`src/rtl/aux_line_renderer.sv`:
```
`default_nettype none
// ============================================================================
//  Module   : aux_line_renderer
//  Purpose  : Renders one aux memory word per text row as a horizontal bar of
//             bits. Each line fetches the row's word on the h_sync rising edge,
//             then shifts it out MSB-first, CELL_WIDTH pixels per bit.
//  Ports    : clock_in         - pixel clock, sole clock
//             reset_in         - synchronous reset, active-low
//             v_sync_in        - vertical sync, active-low (frame restart)
//             h_sync_in        - horizontal sync, active-low
//             video_on_in      - high during active pixels of a line
//             aux_data_in      - aux memory read data (cycle after address)
//             aux_raddress_out - aux memory read address (= text row)
//             aux_rd_out       - one-cycle read strobe per fetch
//             pixel_on_out     - registered pixel value
//             late_fetch_out   - sticky: video started before word was loaded
//  Revision : 1.0 - initial release
// ============================================================================
module aux_line_renderer #(
    parameter int DATA_WIDTH        = 16,
    parameter int AUX_ADDRESS_WIDTH = 5,
    parameter int AUX_ELEMENTS      = 32,
    parameter int CELL_WIDTH        = 8,
    parameter int ROW_HEIGHT        = 8
) (
    input  logic                         clock_in,
    input  logic                         reset_in,
    input  logic                         v_sync_in,
    input  logic                         h_sync_in,
    input  logic                         video_on_in,
    input  logic [DATA_WIDTH-1:0]        aux_data_in,
    output logic [AUX_ADDRESS_WIDTH-1:0] aux_raddress_out,
    output logic                         aux_rd_out,
    output logic                         pixel_on_out,
    output logic                         late_fetch_out
);

    localparam int c_LINE_MAX  = AUX_ELEMENTS * ROW_HEIGHT;
    localparam int c_LINE_W    = $clog2(c_LINE_MAX + 1);
    localparam int c_ROW_SHIFT = $clog2(ROW_HEIGHT);
    localparam int c_BIT_W     = $clog2(DATA_WIDTH + 1);
    localparam int c_CELL_W    = (CELL_WIDTH > 1) ? $clog2(CELL_WIDTH) : 1;

    localparam logic [c_LINE_W-1:0] c_LINE_SAT  = c_LINE_W'(c_LINE_MAX);
    localparam logic [c_LINE_W-1:0] c_ROWS      = c_LINE_W'(AUX_ELEMENTS);
    localparam logic [c_BIT_W-1:0]  c_BITS      = c_BIT_W'(DATA_WIDTH);
    localparam logic [c_CELL_W-1:0] c_CELL_LAST = c_CELL_W'(CELL_WIDTH - 1);

    typedef enum logic [2:0] {
        S_IDLE  = 3'd0,
        S_FETCH = 3'd1,
        S_WAIT  = 3'd2,
        S_LOAD  = 3'd3,
        S_READY = 3'd4,
        S_DRAW  = 3'd5,
        S_BLANK = 3'd6
    } state_t;

    state_t                         r_state_q,   w_state_d;
    logic [c_LINE_W-1:0]            r_line_q,    w_line_d;
    logic [DATA_WIDTH-1:0]          r_buf_q,     w_buf_d;
    logic [c_BIT_W-1:0]             r_bit_q,     w_bit_d;
    logic [c_CELL_W-1:0]            r_cell_q,    w_cell_d;
    logic [AUX_ADDRESS_WIDTH-1:0]   r_addr_q,    w_addr_d;
    logic                           r_rd_q,      w_rd_d;
    logic                           r_pix_q,     w_pix_d;
    logic                           r_late_q,    w_late_d;
    logic                           r_kill_q,    w_kill_d;
    logic                           r_hs_prev_q, w_hs_prev_d;
    logic                           r_vs_prev_q, w_vs_prev_d;
    logic                           r_vid_prev_q, w_vid_prev_d;

    logic                           w_hs_rise;
    logic                           w_vs_fall;
    logic                           w_vid_fall;
    logic [c_LINE_W-1:0]            w_row;
    logic                           w_row_ok;
    logic                           w_pix_next;
    logic                           w_cell_wrap;
    logic                           w_step;

    assign w_hs_rise   = h_sync_in & ~r_hs_prev_q;
    assign w_vs_fall   = ~v_sync_in & r_vs_prev_q;
    assign w_vid_fall  = ~video_on_in & r_vid_prev_q;
    assign w_row       = r_line_q >> c_ROW_SHIFT;
    assign w_row_ok    = (w_row < c_ROWS);
    // Once every bit has been shifted out the rest of the line is dark; a
    // late line stays dark regardless of what was loaded.
    assign w_pix_next  = ~r_kill_q & (r_bit_q < c_BITS) & r_buf_q[DATA_WIDTH-1];
    assign w_cell_wrap = (r_cell_q == c_CELL_LAST);

    always_comb begin
        w_state_d    = r_state_q;
        w_line_d     = r_line_q;
        w_buf_d      = r_buf_q;
        w_bit_d      = r_bit_q;
        w_cell_d     = r_cell_q;
        w_addr_d     = r_addr_q;
        w_rd_d       = 1'b0;
        w_pix_d      = 1'b0;
        w_late_d     = r_late_q;
        w_kill_d     = r_kill_q;
        w_step       = 1'b0;
        w_hs_prev_d  = h_sync_in;
        w_vs_prev_d  = v_sync_in;
        w_vid_prev_d = video_on_in;

        if (!v_sync_in) begin
            w_state_d = S_IDLE;
            w_line_d  = '0;
            w_kill_d  = 1'b0;
            // The flag can only be raised mid-fetch, which v_sync excludes, so
            // clearing it on the first low cycle keeps it clear for the pulse.
            if (w_vs_fall) begin
                w_late_d = 1'b0;
            end
        end else begin
            if (w_vid_fall && (r_line_q != c_LINE_SAT)) begin
                w_line_d = r_line_q + 1'b1;
            end

            case (r_state_q)
                S_IDLE, S_BLANK: begin
                    if (w_hs_rise) begin
                        if (w_row_ok) begin
                            w_state_d = S_FETCH;
                            w_rd_d    = 1'b1;
                            w_addr_d  = AUX_ADDRESS_WIDTH'(w_row);
                        end else begin
                            w_state_d = S_BLANK;
                        end
                    end
                end
                S_FETCH, S_WAIT, S_LOAD: begin
                    if (w_vid_fall) begin
                        w_state_d = S_IDLE;
                        w_kill_d  = 1'b0;
                    end else begin
                        // Active video overtook the fetch: flag it and keep
                        // the whole line dark, but let the fetch complete so
                        // the read strobe stays a clean single pulse.
                        if (video_on_in) begin
                            w_late_d = 1'b1;
                            w_kill_d = 1'b1;
                        end
                        if (r_state_q == S_FETCH) begin
                            w_state_d = S_WAIT;
                        end else if (r_state_q == S_WAIT) begin
                            w_state_d = S_LOAD;
                        end else begin
                            w_buf_d   = aux_data_in;
                            w_bit_d   = '0;
                            w_cell_d  = '0;
                            w_state_d = S_READY;
                        end
                    end
                end
                S_READY: begin
                    if (video_on_in) begin
                        w_state_d = S_DRAW;
                        w_step    = 1'b1;
                    end
                end
                S_DRAW: begin
                    if (video_on_in) begin
                        w_step = 1'b1;
                    end else begin
                        w_state_d = S_IDLE;
                        w_kill_d  = 1'b0;
                    end
                end
                default: begin
                    w_state_d = S_IDLE;
                end
            endcase

            // One pixel consumed: emit the current MSB and advance the cell.
            if (w_step) begin
                w_pix_d = w_pix_next;
                if (w_cell_wrap) begin
                    w_cell_d = '0;
                    w_buf_d  = {r_buf_q[DATA_WIDTH-2:0], 1'b0};
                    if (r_bit_q != c_BITS) begin
                        w_bit_d = r_bit_q + 1'b1;
                    end
                end else begin
                    w_cell_d = r_cell_q + 1'b1;
                end
            end
        end
    end

    always_ff @(posedge clock_in) begin
        if (!reset_in) begin
            r_state_q    <= S_IDLE;
            r_line_q     <= '0;
            r_buf_q      <= '0;
            r_bit_q      <= '0;
            r_cell_q     <= '0;
            r_addr_q     <= '0;
            r_rd_q       <= 1'b0;
            r_pix_q      <= 1'b0;
            r_late_q     <= 1'b0;
            r_kill_q     <= 1'b0;
            r_hs_prev_q  <= 1'b1;
            r_vs_prev_q  <= 1'b1;
            r_vid_prev_q <= 1'b0;
        end else begin
            r_state_q    <= w_state_d;
            r_line_q     <= w_line_d;
            r_buf_q      <= w_buf_d;
            r_bit_q      <= w_bit_d;
            r_cell_q     <= w_cell_d;
            r_addr_q     <= w_addr_d;
            r_rd_q       <= w_rd_d;
            r_pix_q      <= w_pix_d;
            r_late_q     <= w_late_d;
            r_kill_q     <= w_kill_d;
            r_hs_prev_q  <= w_hs_prev_d;
            r_vs_prev_q  <= w_vs_prev_d;
            r_vid_prev_q <= w_vid_prev_d;
        end
    end

    assign aux_raddress_out = r_addr_q;
    assign aux_rd_out       = r_rd_q;
    assign pixel_on_out     = r_pix_q;
    assign late_fetch_out   = r_late_q;

endmodule
`default_nettype wire

```
`config.mk`:
```
export PLATFORM = ihp-sg13g2
export DESIGN_NAME = aux_line_renderer
export DESIGN_NICKNAME = d
export VERILOG_FILES = /design/src/rtl/aux_line_renderer.sv
export SDC_FILE = /design/constraint.sdc
export NUM_CORES = 1
export LEC_CHECK = 0
export BUFFER_PORTS_ARGS = -buffer_cell sg13g2_buf_4
export CORE_MARGIN = 35
export CORE_UTILIZATION = 29
export CTS_BUF_LIST = sg13g2_buf_8
export CTS_CLUSTER_SIZE = 7
export DETAILED_ROUTE_END_ITERATION = 16
export GPL_ROUTABILITY_DRIVEN = 0
export PLACE_DENSITY = 0.56
export SETUP_SLACK_MARGIN = 0.1
export SYNTH_ARGS = -nofsm -noshare
export SYNTH_HDL_FRONTEND = slang
export SYNTH_SLANG_ARGS = --single-unit
```
`constraint.sdc`:
```
create_clock -name clock_in -period 1.2 [get_ports clock_in]
set_clock_uncertainty 0.2 [all_clocks]
set_input_delay 0.06 -clock clock_in [delete_from_list [all_inputs] [get_ports clock_in]]
set_output_delay 0.06 -clock clock_in [all_outputs]
set_load 0.01 [all_outputs]
```
`ihp-sg13g2_excerpts/config.mk`:
```
# Some lines of ihp-sg13g2/config.mk
# A value set with ?= is a default, which the design's own settings replace.
export DONT_USE_CELLS += \
sg13g2_lgcp_1 \
sg13g2_sighold \
sg13g2_slgcp_1 \
sg13g2_dfrbp_2
export IO_PLACER_V ?= Metal2
export IO_PLACER_H ?= Metal3
export CORE_MARGIN ?= 17.5
export PLACE_DENSITY ?= 0.65
export MIN_ROUTING_LAYER    ?= Metal2
export MAX_ROUTING_LAYER    ?= Metal5
```
`ihp-sg13g2_excerpts/tech.lef`:
```
# Some lines of ihp-sg13g2/lef/sg13g2_tech.lef
LAYER Metal1
  TYPE ROUTING ;
  DIRECTION HORIZONTAL ;
  PITCH 0.42 ;
  WIDTH 0.16 ;
END Metal1
LAYER Metal2
  TYPE ROUTING ;
  DIRECTION VERTICAL ;
  PITCH 0.48 ;
  WIDTH 0.20 ;
END Metal2
LAYER Metal3
  TYPE ROUTING ;
  DIRECTION HORIZONTAL ;
  PITCH 0.42 ;
  WIDTH 0.20 ;
END Metal3
LAYER Metal4
  TYPE ROUTING ;
  DIRECTION VERTICAL ;
  PITCH 0.48 ;
  WIDTH 0.20 ;
END Metal4
LAYER Metal5
  TYPE ROUTING ;
  DIRECTION HORIZONTAL ;
  PITCH 0.42 ;
  WIDTH 0.20 ;
END Metal5
# Some lines of ihp-sg13g2/lef/sg13g2_stdcell.lef
SITE CoreSite
  CLASS CORE ;
  SIZE 0.48 BY 3.78 ;
END CoreSite
```
`ihp-sg13g2_excerpts/setRC.tcl`:
```
# Some lines of ihp-sg13g2/setRC.tcl
# kohm/um and pF/um, for estimates until the routed wires are extracted.
set_layer_rc -layer Metal2 -resistance 2.53519E-03 -capacitance 1.69121E-04
set_layer_rc -layer Metal3 -resistance 1.54329E-03 -capacitance 1.82832E-04
set_layer_rc -layer Metal4 -resistance 6.31424E-04 -capacitance 1.66454E-04
set_layer_rc -layer Metal5 -resistance 6.84051E-04 -capacitance 8.57431E-05
set_wire_rc -signal -resistance 2.07259E-03 -capacitance 1.73072E-04
set_wire_rc -clock -resistance 2.48603E-03 -capacitance 1.44812E-04
```
`ihp-sg13g2_excerpts/cells.lib`:
```
/* Excerpt of the cell library that the flow read, with its values unchanged. Cells: for some kinds
   of gate, the type with the most total area after synthesis of run 1. Some cells of the worst
   setup path after synthesis of run 1 are included. Some of that path's arcs have their delay
   table, in full. The other tables are samples, cut to their first index points. Everything else is
   left out. */
/* ihp-sg13g2/lib/sg13g2_stdcell_typ_1p20V_25C.lib */
library (sg13g2_stdcell_typ_1p20V_25C) {
  delay_model : table_lookup;
  capacitive_load_unit (1,pf);
  leakage_power_unit : "1pW";
  time_unit : "1ns";
  voltage_unit : "1V";
  nom_temperature : 25;
  nom_voltage : 1.2;
  operating_conditions (sg13g2_stdcell_typ_1p20V_25C) {
    process : 1;
    temperature : 25;
    voltage : 1.2;
  }
  lu_table_template (TIMING_DELAY_7x7ds1) {
    variable_1 : input_net_transition;
    variable_2 : total_output_net_capacitance;
  }
  power_lut_template (passive_POWER_7x1ds1) {
    variable_1 : input_transition_time;
  }
  cell (sg13g2_a21oi_1) {
    area : 9.072;
    cell_leakage_power : 114.477;
    pin (Y) {
      direction : "output";
      function : "!((A1*A2)+B1)";
      timing () {
        related_pin : "A2";
        timing_sense : negative_unate;
        timing_type : combinational;
        cell_rise (TIMING_DELAY_7x7ds1) {
          index_1 ("0.0186, 0.0966, 0.174, 0.3294, 0.6408, 1.263, 2.5074");
          index_2 ("0.001, 0.0234, 0.039, 0.0648, 0.108, 0.18, 0.3");
          values ( \
            "0.0549455, 0.186451, 0.276798, 0.42621, 0.675843, 1.09195, 1.7847", \
            "0.0831245, 0.219637, 0.310125, 0.459486, 0.709508, 1.12567, 1.81979", \
            "0.100136, 0.247476, 0.338835, 0.488364, 0.738427, 1.15533, 1.84734", \
            "0.12236, 0.296557, 0.393826, 0.546295, 0.796906, 1.21322, 1.90683", \
            "0.149599, 0.375366, 0.487611, 0.654506, 0.914106, 1.33362, 2.02739", \
            "0.180584, 0.486707, 0.627909, 0.826543, 1.11728, 1.56075, 2.26428", \
            "0.221985, 0.635455, 0.826465, 1.08257, 1.43728, 1.94731, 2.70578" \
          );
        }
      }
    }
    pin (A1) {
      direction : "input";
      capacitance : 0.00301392;
    }
    pin (A2) {
      direction : "input";
      capacitance : 0.00304949;
    }
    pin (B1) {
      direction : "input";
      capacitance : 0.00287829;
    }
  }
  cell (sg13g2_dfrbpq_1) {
    area : 48.9888;
    cell_leakage_power : 510.516;
    pin (Q) {
      direction : "output";
      function : "IQ";
    }
    pin (CLK) {
      direction : "input";
      capacitance : 0.00276968;
      internal_power () {
        rise_power (passive_POWER_7x1ds1) {
          index_1 ("0.0186, 0.0966, 0.174");
          values ( \
            "0.0110468, 0.0106605, 0.0106869" \
          );
        }
      }
    }
    pin (D) {
      direction : "input";
      capacitance : 0.00141962;
    }
    pin (RESET_B) {
      direction : "input";
      capacitance : 0.00508666;
    }
    ff (IQ,IQN) {
      clear : "RESET_B'";
      clocked_on : "CLK";
      next_state : "D";
    }
  }
  cell (sg13g2_nand3b_1) {
    area : 12.7008;
    pin (Y) {
      direction : "output";
      function : "!(!A_N*B*C)";
      timing () {
        related_pin : "C";
        timing_sense : negative_unate;
        timing_type : combinational;
        cell_fall (TIMING_DELAY_7x7ds1) {
          index_1 ("0.0186, 0.0966, 0.174, 0.3294, 0.6408, 1.263, 2.5074");
          index_2 ("0.001, 0.0234, 0.039, 0.0648, 0.108, 0.18, 0.3");
          values ( \
            "0.0602347, 0.196311, 0.289526, 0.443685, 0.701302, 1.13078, 1.84671", \
            "0.0852217, 0.226951, 0.320666, 0.475036, 0.733121, 1.16292, 1.87931", \
            "0.10193, 0.253028, 0.347963, 0.502714, 0.761096, 1.19073, 1.90678", \
            "0.125252, 0.297875, 0.3982, 0.556315, 0.81563, 1.24579, 1.96327", \
            "0.156048, 0.372453, 0.48493, 0.655241, 0.923731, 1.35708, 2.07363", \
            "0.194118, 0.488339, 0.623842, 0.820704, 1.115, 1.57035, 2.29791", \
            "0.252543, 0.653643, 0.835225, 1.07949, 1.42691, 1.93549, 2.71271" \
          );
        }
      }
    }
    pin (A_N) {
      direction : "input";
      capacitance : 0.00222256;
    }
    pin (B) {
      direction : "input";
      capacitance : 0.00297309;
    }
    pin (C) {
      direction : "input";
      capacitance : 0.00298984;
    }
  }
  cell (sg13g2_nor3_1) {
    area : 9.072;
    cell_leakage_power : 95.0841;
    pin (Y) {
      direction : "output";
      function : "!(A+B+C)";
    }
    pin (A) {
      direction : "input";
      capacitance : 0.00301098;
    }
    pin (B) {
      direction : "input";
      capacitance : 0.00302226;
    }
    pin (C) {
      direction : "input";
      capacitance : 0.00289876;
    }
  }
  cell (sg13g2_o21ai_1) {
    area : 9.072;
    cell_leakage_power : 126.64;
    pin (Y) {
      direction : "output";
      function : "!((A1+A2)*B1)";
    }
    pin (A1) {
      direction : "input";
      capacitance : 0.00337155;
    }
    pin (A2) {
      direction : "input";
      capacitance : 0.0033406;
    }
    pin (B1) {
      direction : "input";
      capacitance : 0.00320963;
    }
  }
}
```
# == Word level (Yosys, flattened, before mapping) ==
# Index checks and enable logic that the tools add are counted.
# word_totals
out_inout_bits,8
ff_bits,48
wordCells,101
input_bits,21
# op_classes
magnitude_cmp,2
n_reduce_logical,16
mux,39
bitwise_logic,9
add_sub_neg,3
n_eq_ne,19
# op_table
op,count
$mux 16,6
$mux 3,13
$mux 5,7
$eq 3x3->1 const B,4
$pmux 3 s4,1
$reduce_and 4->1,3
$mux 1,11
$ne 2x1->1 const B,5
$add 9x1->9 const B,1
$ne 9x9->1 const B,1
$reduce_and 3->1,3
$ne 2x2->1 const B,4
$eq 3x2->1 const B,2
$lt 6x6->1 const B,1
$reduce_bool 2->1,3
$add 5x1->5 const B,1
$and 1x1->1,5
$lt 5x5->1 const B,1
$ne 5x5->1 const B,1
$reduce_and 5->1,1
$not 1->1,4
$reduce_or 2->1,2
$add 3x1->3 const B,1
$eq 3x1->1 const B,1
other kinds (6),6

# == Depth between registers and ports, before layout ==
# Gate-level depths: netlist of run 1.
# depth
ltp_word,8
depth_mapped,7
ltp_nobuf,4

# == Worst setup path before layout of run 1 ==
# OpenSTA, ideal clock, no wires.
# synth_timing
kind,flip-flop to flip-flop
start,register r_state_q[2]
end,register r_bit_q[0]
arrival_time_ps,923
setup_ps,127
stages_incl_launch_ff,8
synth_period_minus_slack_ps,1250
path_slack_ps,-50
n_path_buf,3
t_required_ps,873
cell_sequence,dfrbpq_1 buf_16 nand3b_1 buf_2 or2_1 buf_4 or3_1 a21oi_1
# synth_between
elab_chain_cells,8
elab_cells_between_ends,16
cone_classes,eq/ne: 5; mux: 9; reduce/logical: 2
# synth_lines
element,line,source
start: declaration,59,"state_t r_state_q, w_state_d;"
start signal: assignment,209,r_state_q <= w_state_d;
$eq 3x2->1,"122, 148",
$mux 5,148,end else if (r_state_q == S_WAIT) begin
$mux 5,146,if (r_state_q == S_FETCH) begin
$mux 5,135,if (w_vid_fall) begin
$mux 5,122,case (r_state_q)
$mux 5,183,if (r_bit_q != c_BITS) begin
$mux 5,180,if (w_cell_wrap) begin
$mux 5 *,178,if (w_step) begin
end signal: assignment,212,r_bit_q <= w_bit_d;
end: declaration,62,"logic [c_BIT_W-1:0] r_bit_q, w_bit_d;"
# Every way passes the cells marked *; elsewhere a longest branch is shown, timed or not. The select of a mux whose other input is x is not followed.
# A chain may end at the register's enable or synchronous reset.

# == Final worst setup path of run 1 ==
# layout_timing
start,register r_state_q[1]
end,register r_state_q[1]
# layout_between
elab_chain_cells,5
elab_cells_between_ends,17
cone_classes,eq/ne: 9; mux: 4; reduce/logical: 4
# layout_lines
element,line
$eq 3x2->1,"122, 148"
$mux 3,148
$mux 3,146
$mux 3,135
$pmux 3 s4,122
# Parallel ways exist; a longest one is shown, timed or not.

# == Use of the excerpt's cells after synthesis of run 1 ==
# synth_cell_usage
lib_cell,count,area_um2
dfrbpq_1,48,2351.5
nor3_1,33,299.4
o21ai_1,23,208.7
a21oi_1,16,145.2
nand3b_1,3,38.1
types not in the excerpt (34),162,1745.4
all cells,285,4788.2

# == Slew, load and delay along the worst setup path after synthesis of run 1 ==
# OpenSTA, ideal clock, no wires.
# synth_path_start
kind,flip-flop to flip-flop
launch_clk_at_ns,0.0000
# synth_path_arcs
lib_cell,arc,edge_in_out,input_slew_ns,load_cap_pF,cell_delay_ns
dfrbpq_1,CLK -> Q,rise -> rise,0.0000,0.0173,0.1948
buf_16,A -> X,rise -> rise,0.0798,0.0363,0.0926
nand3b_1,C -> Y,rise -> fall,0.0258,0.0026,0.0721
buf_2,A -> X,fall -> fall,0.0503,0.0322,0.1181
or2_1,A -> X,fall -> fall,0.0614,0.0120,0.1407
buf_4,A -> X,fall -> fall,0.0577,0.0285,0.1004
or3_1,B -> X,fall -> fall,0.0375,0.0030,0.1416
a21oi_1,A2 -> Y,fall -> rise,0.0344,0.0014,0.0631
# synth_path_end
arrival_time_ns,0.9235
t_required_ns,0.8734
path_slack_ns,-0.0501

==> qor.yml, run 1 <==
status: "complete, but fails checks"
violations: "setup timing"
r2r_start: "r_state_q[1]"
post-route-period-util_pct: 102
layout_common_cells: "48 x tiehi, 42 x dfrbpq_1, 40 x buf_1"
ir_drop_mv: 12.9
antenna_found_initial: 0
holdPathStages: 3
clkTransAtPathRegs_ns: 0.03
finalHoldViolations: 0
synth_flop_cell: "dfrbpq_1"
dp_hpwl_um: 7140
ys_types: 39
grt_max_degree: 9
wl_per_cell_um: 21.9
dr.pass1.iters: 4
synth_mux_area_share_pct: 1.17
antenna_cells: 0
postSynthAreaPerCell_um2: 16.8
fin_crit_ns: 1.22
die_area_um2: 39400
ant_nets: 0
crit_top_cell: "a221oi_1"
ys_ff_latch: 48
via_per_inst: 5.34
max_freq_mhz: 817
num_rows: 33
cp.arrival_ns: 1.06
worstMarginPinSlew_ns: 0.235
cts.sinks: 48
finalSetupViolations: 8
netlist_instances: 285
max_slew_margin_pct: 90.6
drv_fanout: 0
synthToLayoutAreaGrowth_pct: 44.7
cp.required_ns: 1.04
cts_tree: "built"
hold_path_end: "r_line_q[0]"
leakagePower_nw: 609
vias: 2405
layout_commonest_cell: "tiehi"
rsz0062_at_grt: "yes"
start_util_pct: 30.0
slew_violations: 0
track_usage_pct: 3.46
end_kind: "flip-flop"
fin_area_um2: 6930
synth-warning-count: 1
ys_seq_area_share_pct: 49.1
hold_start: "reset_in"
portBuffers: 28
ff2ff_path_depth: 5
power_density_nw_per_um2: 494
core_um2: 16000
io_pins: 29
slowest_stage: "dfrbpq_2"
path_max_fanout: 6
final_util_pct: 43.3
drive_above_1_share_pct: 28.2
die_width_um: 198
cp_cell_sequence: "buf_2 > nand3b_1 > buf_1 > a221oi_1 > a221oi_1"
synth_compound_area_share_pct: 9.93
clk_latency_ns: 0.18
multi_input_area_um2: 2300
yosys.area_share.simple_pct: 28.8
grt_overflow: 0
hp-class: "in -> reg"
synth_comb_area_leader: "simple AND/OR/NAND/NOR gates"
die_y_um: 198
rrSetupSlack_ns: -0.02
fin_ws_ns: -0.0233
cpPeakStageDelay_ns: 0.20
seqCellArea_um2: 2360
cts_max_level: 3
drtIter0Drc: 69
clockRootBuffer: "buf_8"
drc_errors: 0
grt_pass1_vias: 2526
cts_made_buffers: 9
taps: 0
nets: 466
maxCapViolCount: 0
fillers: 988
dpl_cell_area_um2: 5780
rr_endpoint: "r_state_q[1]"
grt_pass1_wl_um: 15700
syn_area_um2: 4790
critPathKind: "reg -> reg"
clk_path_buf_depth: 2
wl_um: 9860
synthXorXnorAreaFrac_pct: 3.03
worstSetupStartpointType: "flip-flop"
==> metal layers <==
metal   wire [um]  vias to the layer above  global-route usage [%]
Metal3       4230                       33                    5.40
Metal4        156                        0                       0
Metal2       5460                     1059                    8.80
Metal1          -                     1313                       -
Metal5          0                        -                       0
==> timing repair <==
action | CTS | global route
hold buffers | 24 | 0
setup buffers | 10 | 9
gates resized for setup | 40 | 14
pin swaps | 22 | 21
endpoints found under the hold margin | 22 | 0
setup endpoints to repair | 40 | 42
==> critical path: cells and delay by family (launching register included) <==
kind / cells / cell delay (ns)
AOI/OAI and AO/OA: 2 / 0.33
buffers and inverters: 2 / 0.22
DFF: 1 / 0.20
and+or+nand+nor: 1 / 0.13
==> cell type report <==
type / instances / area share [%]
Sequential cell: 48 / 34.1
Multi-Input combinational cell: 204 / 33.2
Timing Repair Buffer: 120 / 22.9
Tie cell: 48 / 5.03
Clock buffer: 9 / 3.06
Inverter: 14 / 1.13
Clock inverter: 7 / 0.550
==> registers in the layout (all words and copies together) (netlist names) <==
| signal | flops |
|---|---|
| r_vs_prev_q | 1 |
| r_bit_q | 5 |
| aux_raddress_out | 5 |
| r_state_q | 3 |
| r_vid_prev_q | 1 |
| pixel_on_out | 1 |
| r_hs_prev_q | 1 |
| r_kill_q | 1 |
| aux_rd_out | 1 |
| late_fetch_out | 1 |
| r_cell_q | 3 |
| r_line_q | 9 |
| r_buf_q | 16 |
==> cell usage after synthesis (6+ instances only) <==
cell type,count,share of area (%)
dfrbpq_1,48,49
nor3_1,33,6.3
nor2_1,27,4.1
o21ai_1,23,4.4
a21oi_1,16,3.0
nand2_1,16,2.4
inv_1,14,1.6
nand2b_1,11,2.1
nor3_2,10,3.4
nand3_1,9,1.7
nor4_1,9,2.0
xnor2_1,8,2.4
buf_8,6,3.0
==> where the power goes <==
| group | internal [mW] | switching (mW) |
|---|---|---|
| Clock | 0.569 | 0.425 |
| Combinational | 0.133 | 0.109 |
| Sequential | 2.18 | 0.00739 |
| Total | 2.88 | 0.542 |
==> stage by stage <==
stage	hold WS, ns	power, mW	std cells	setup TNS (ns)	setup WS [ns]
detailed placement	0.0284	2.38	391	-0.0361	-0.00952
global route	0.0157	3.54	450	-1.53	-0.0873
global placement	0.0274	2.38	391	-0.00747	-0.00550
finish	0.00203	3.42	450	-0.111	-0.0233
floorplan	-0.0432	2.31	332	-0.319	-0.0335
CTS	-0.00425	3.45	441	-0.00498	-0.00498
==> worst max-delay path by stage <==
stage / startpoint / endpoint / slack, ns / depth (start not counted)
after global placement: r_state_q[2] / r_bit_q[4] / -0.006 / 5
after CTS: r_state_q[2] / r_buf_q[5] / -0.005 / 6
after global routing: r_state_q[2] / r_buf_q[4] / -0.09 / 6
after floorplan: r_state_q[2] / r_buf_q[0] / -0.03 / 6
final: r_state_q[1] / r_state_q[1] / -0.02 / 5
after detailed placement: r_state_q[1] / r_buf_q[14] / -0.01 / 6
==> cell families after synthesis <==
family	count (synthesis)
AO/OA/AOI/OAI	48
XOR/XNOR	10
buffers and inverters	32
flip-flops	48
multiplexers	3
other	1
AND/OR/NAND/NOR	143
(Power assumes the default switching activity.)
==> run 2: changes to the inputs <==
- PLACE_DENSITY: 0.56 -> default
- PLACE_DENSITY_LB_ADDON: default -> 0.1
- clock period: 1.2 -> 1.5 ns (I/O delays scaled with it)
==> qor.yml, run 2 (synthesis gave the netlist of run 1 again) <==
cpPeakStageDelay_ns: 0.24
post-route-period-util_pct: 87.0
slowest_stage: "dfrbpq_1"
reg_top3: "r_buf_q (16), r_line_q (9)"
io_pins: 29
clk_path_buf_depth: 2
nets: 429
drc_errors: 0
hp-class: "in -> reg"
seq_power_share_pct: 65.3
wl_um: 9190
portBuffers: 28
dr.pass1.iters: 4
fin_ws_ns: 0.195
clockRootBuffer: "buf_8"
grt_pass1_vias: 2399
antenna_cells: 0
drv_fanout: 0
fin_area_um2: 6110
vias: 2206
fin_cells: 406
clk_latency_ns: 0.17
cp_num_buf_inv: 2
drive_above_1_share_pct: 16.3
power.total_mw: 2.68
grt_pass1_wl_um: 14800
ant_nets: 0
hold_path_end: "r_line_q[2]"
top_register: "r_buf_q"
finalSetupViolations: 0
ir_drop_mv: 2.56
netSwitchingPower_uw: 405
ff2ff_path_depth: 6
drtIter0Drc: 75
cts_made_buffers: 9
dpl_cell_area_um2: 5480
track_usage_pct: 3.28
critPathTopFamily: "simple AND/OR/NAND/NOR gates"
cp_cell_sequence: "nand3b_1 > buf_1 > or2_2 > buf_2 > nand3_1 > a21oi_2"
end_kind: "flip-flop"
worstMarginPinSlew_ns: 0.285
leakagePower_nw: 648
post-place-ws_ns: 0.133
clkTransAtPathRegs_ns: 0.03
rsz0062_at_grt: "yes"
die_width_um: 198
die_area_um2: 39400
power.internal_mw: 2.27
power_density_nw_per_um2: 439
hold_start: "video_on_in"
start_util_pct: 30.0
grt_max_degree: 9
holdPathStages: 4
via_per_inst: 5.43
die_y_um: 198
slew_violations: 0
maxCapViolCount: 0
worstSetupStartpointType: "flip-flop"
layout_commonest_cell: "tiehi"
placedCellCount: 373
synthToLayoutAreaGrowth_pct: 27.5
layout_common_cells: "48 x tiehi, 47 x dfrbpq_1, 33 x nor3_1"
cts.sinks: 48
power_frac_comb_pct: 6.2
fin_setup_tns_ns: 0
path_max_fanout: 8
rr_endpoint: "r_buf_q[0]"
cts_max_level: 3
max_freq_mhz: 766
antenna_found_initial: 0
critPathKind: "reg -> reg"
p_sw_share_pct: 15.1
rrSetupSlack_ns: 0.20
cp.arrival_ns: 1.16
num_rows: 33
taps: 0
status: "completed"
grt_overflow: 0
cts_tree: "built"
p_clk_share_pct: 28.4
largest_reg_flops: 16
r2r_start: "r_state_q[1]"
core_um2: 16000
dp_hpwl_um: 6980
fin_crit_ns: 1.30
wl_per_cell_um: 22.6
max_slew_margin_pct: 88.6
finalHoldViolations: 0
cp.required_ns: 1.35
-- run 2: worst max path at each step --
| stage | start | endpoint | cells past startpoint |
|---|---|---|---|
| floorplan | r_state_q[2] | r_bit_q[0] | 7 |
| global placement | r_state_q[1] | r_buf_q[0] | 6 |
| detailed placement | r_state_q[1] | r_buf_q[0] | 6 |
| CTS | r_state_q[1] | r_buf_q[0] | 6 |
| global route | r_state_q[1] | r_buf_q[6] | 7 |
| finish | r_state_q[1] | r_buf_q[0] | 6 |
-- run 2: cell type report --
class / instances / area (um^2)
fillers: 1020 / 9880
clock buffers: 9 / 212
inverters: 14 / 76.2
tie cells: 48 / 348
flip-flops and latches: 48 / 2350
repair buffers: 83 / 1050
multi-input cells: 204 / 2070
-- run 2: per-layer routing --
metal	vias to the layer above	wire length (um)	track usage [%]
Metal4	0	33	0
Metal5	-	0	0
Metal2	968	4840	7.70
Metal1	1224	-	-
Metal3	14	4320	5.60
-- run 2: repair_timing --
item                                    in CTS  in global routing
endpoints found under the setup margin       0                 23
hold endpoints to repair                    26                  0
gates resized for setup                      0                  5
hold buffers                                23                  0
setup buffers                                0                  1
-- run 2: power groups by stage --
stage | Clock [mW] | Sequential (mW) | Combinational (mW)
detailed placement | 0 | 1.77 | 0.128
global route | 0.839 | 1.75 | 0.184
CTS | 0.799 | 1.75 | 0.166
floorplan | 0 | 1.76 | 0.0870
global placement | 0 | 1.77 | 0.128
finish | 0.762 | 1.75 | 0.166
-- run 2: per-stage QoR --
| stage | hold slack [ns] | utilization [%] |
|---|---|---|
| after global placement | 0.0426 | 34.3 |
| after CTS | 0.0111 | 38.0 |
| final | 0.0219 | 38.2 |
| after global routing | 0.0246 | 38.2 |
| after detailed placement | 0.0442 | 34.3 |
| after floorplan | -0.0282 | - |
-- run 2: tightest hold or removal path: cells and delay by family --
kind                   cells  cell delay (ns)
AOI/OAI and AO/OA          1             0.05
buffers and inverters      1             0.09
and+or+nand+nor            2             0.14
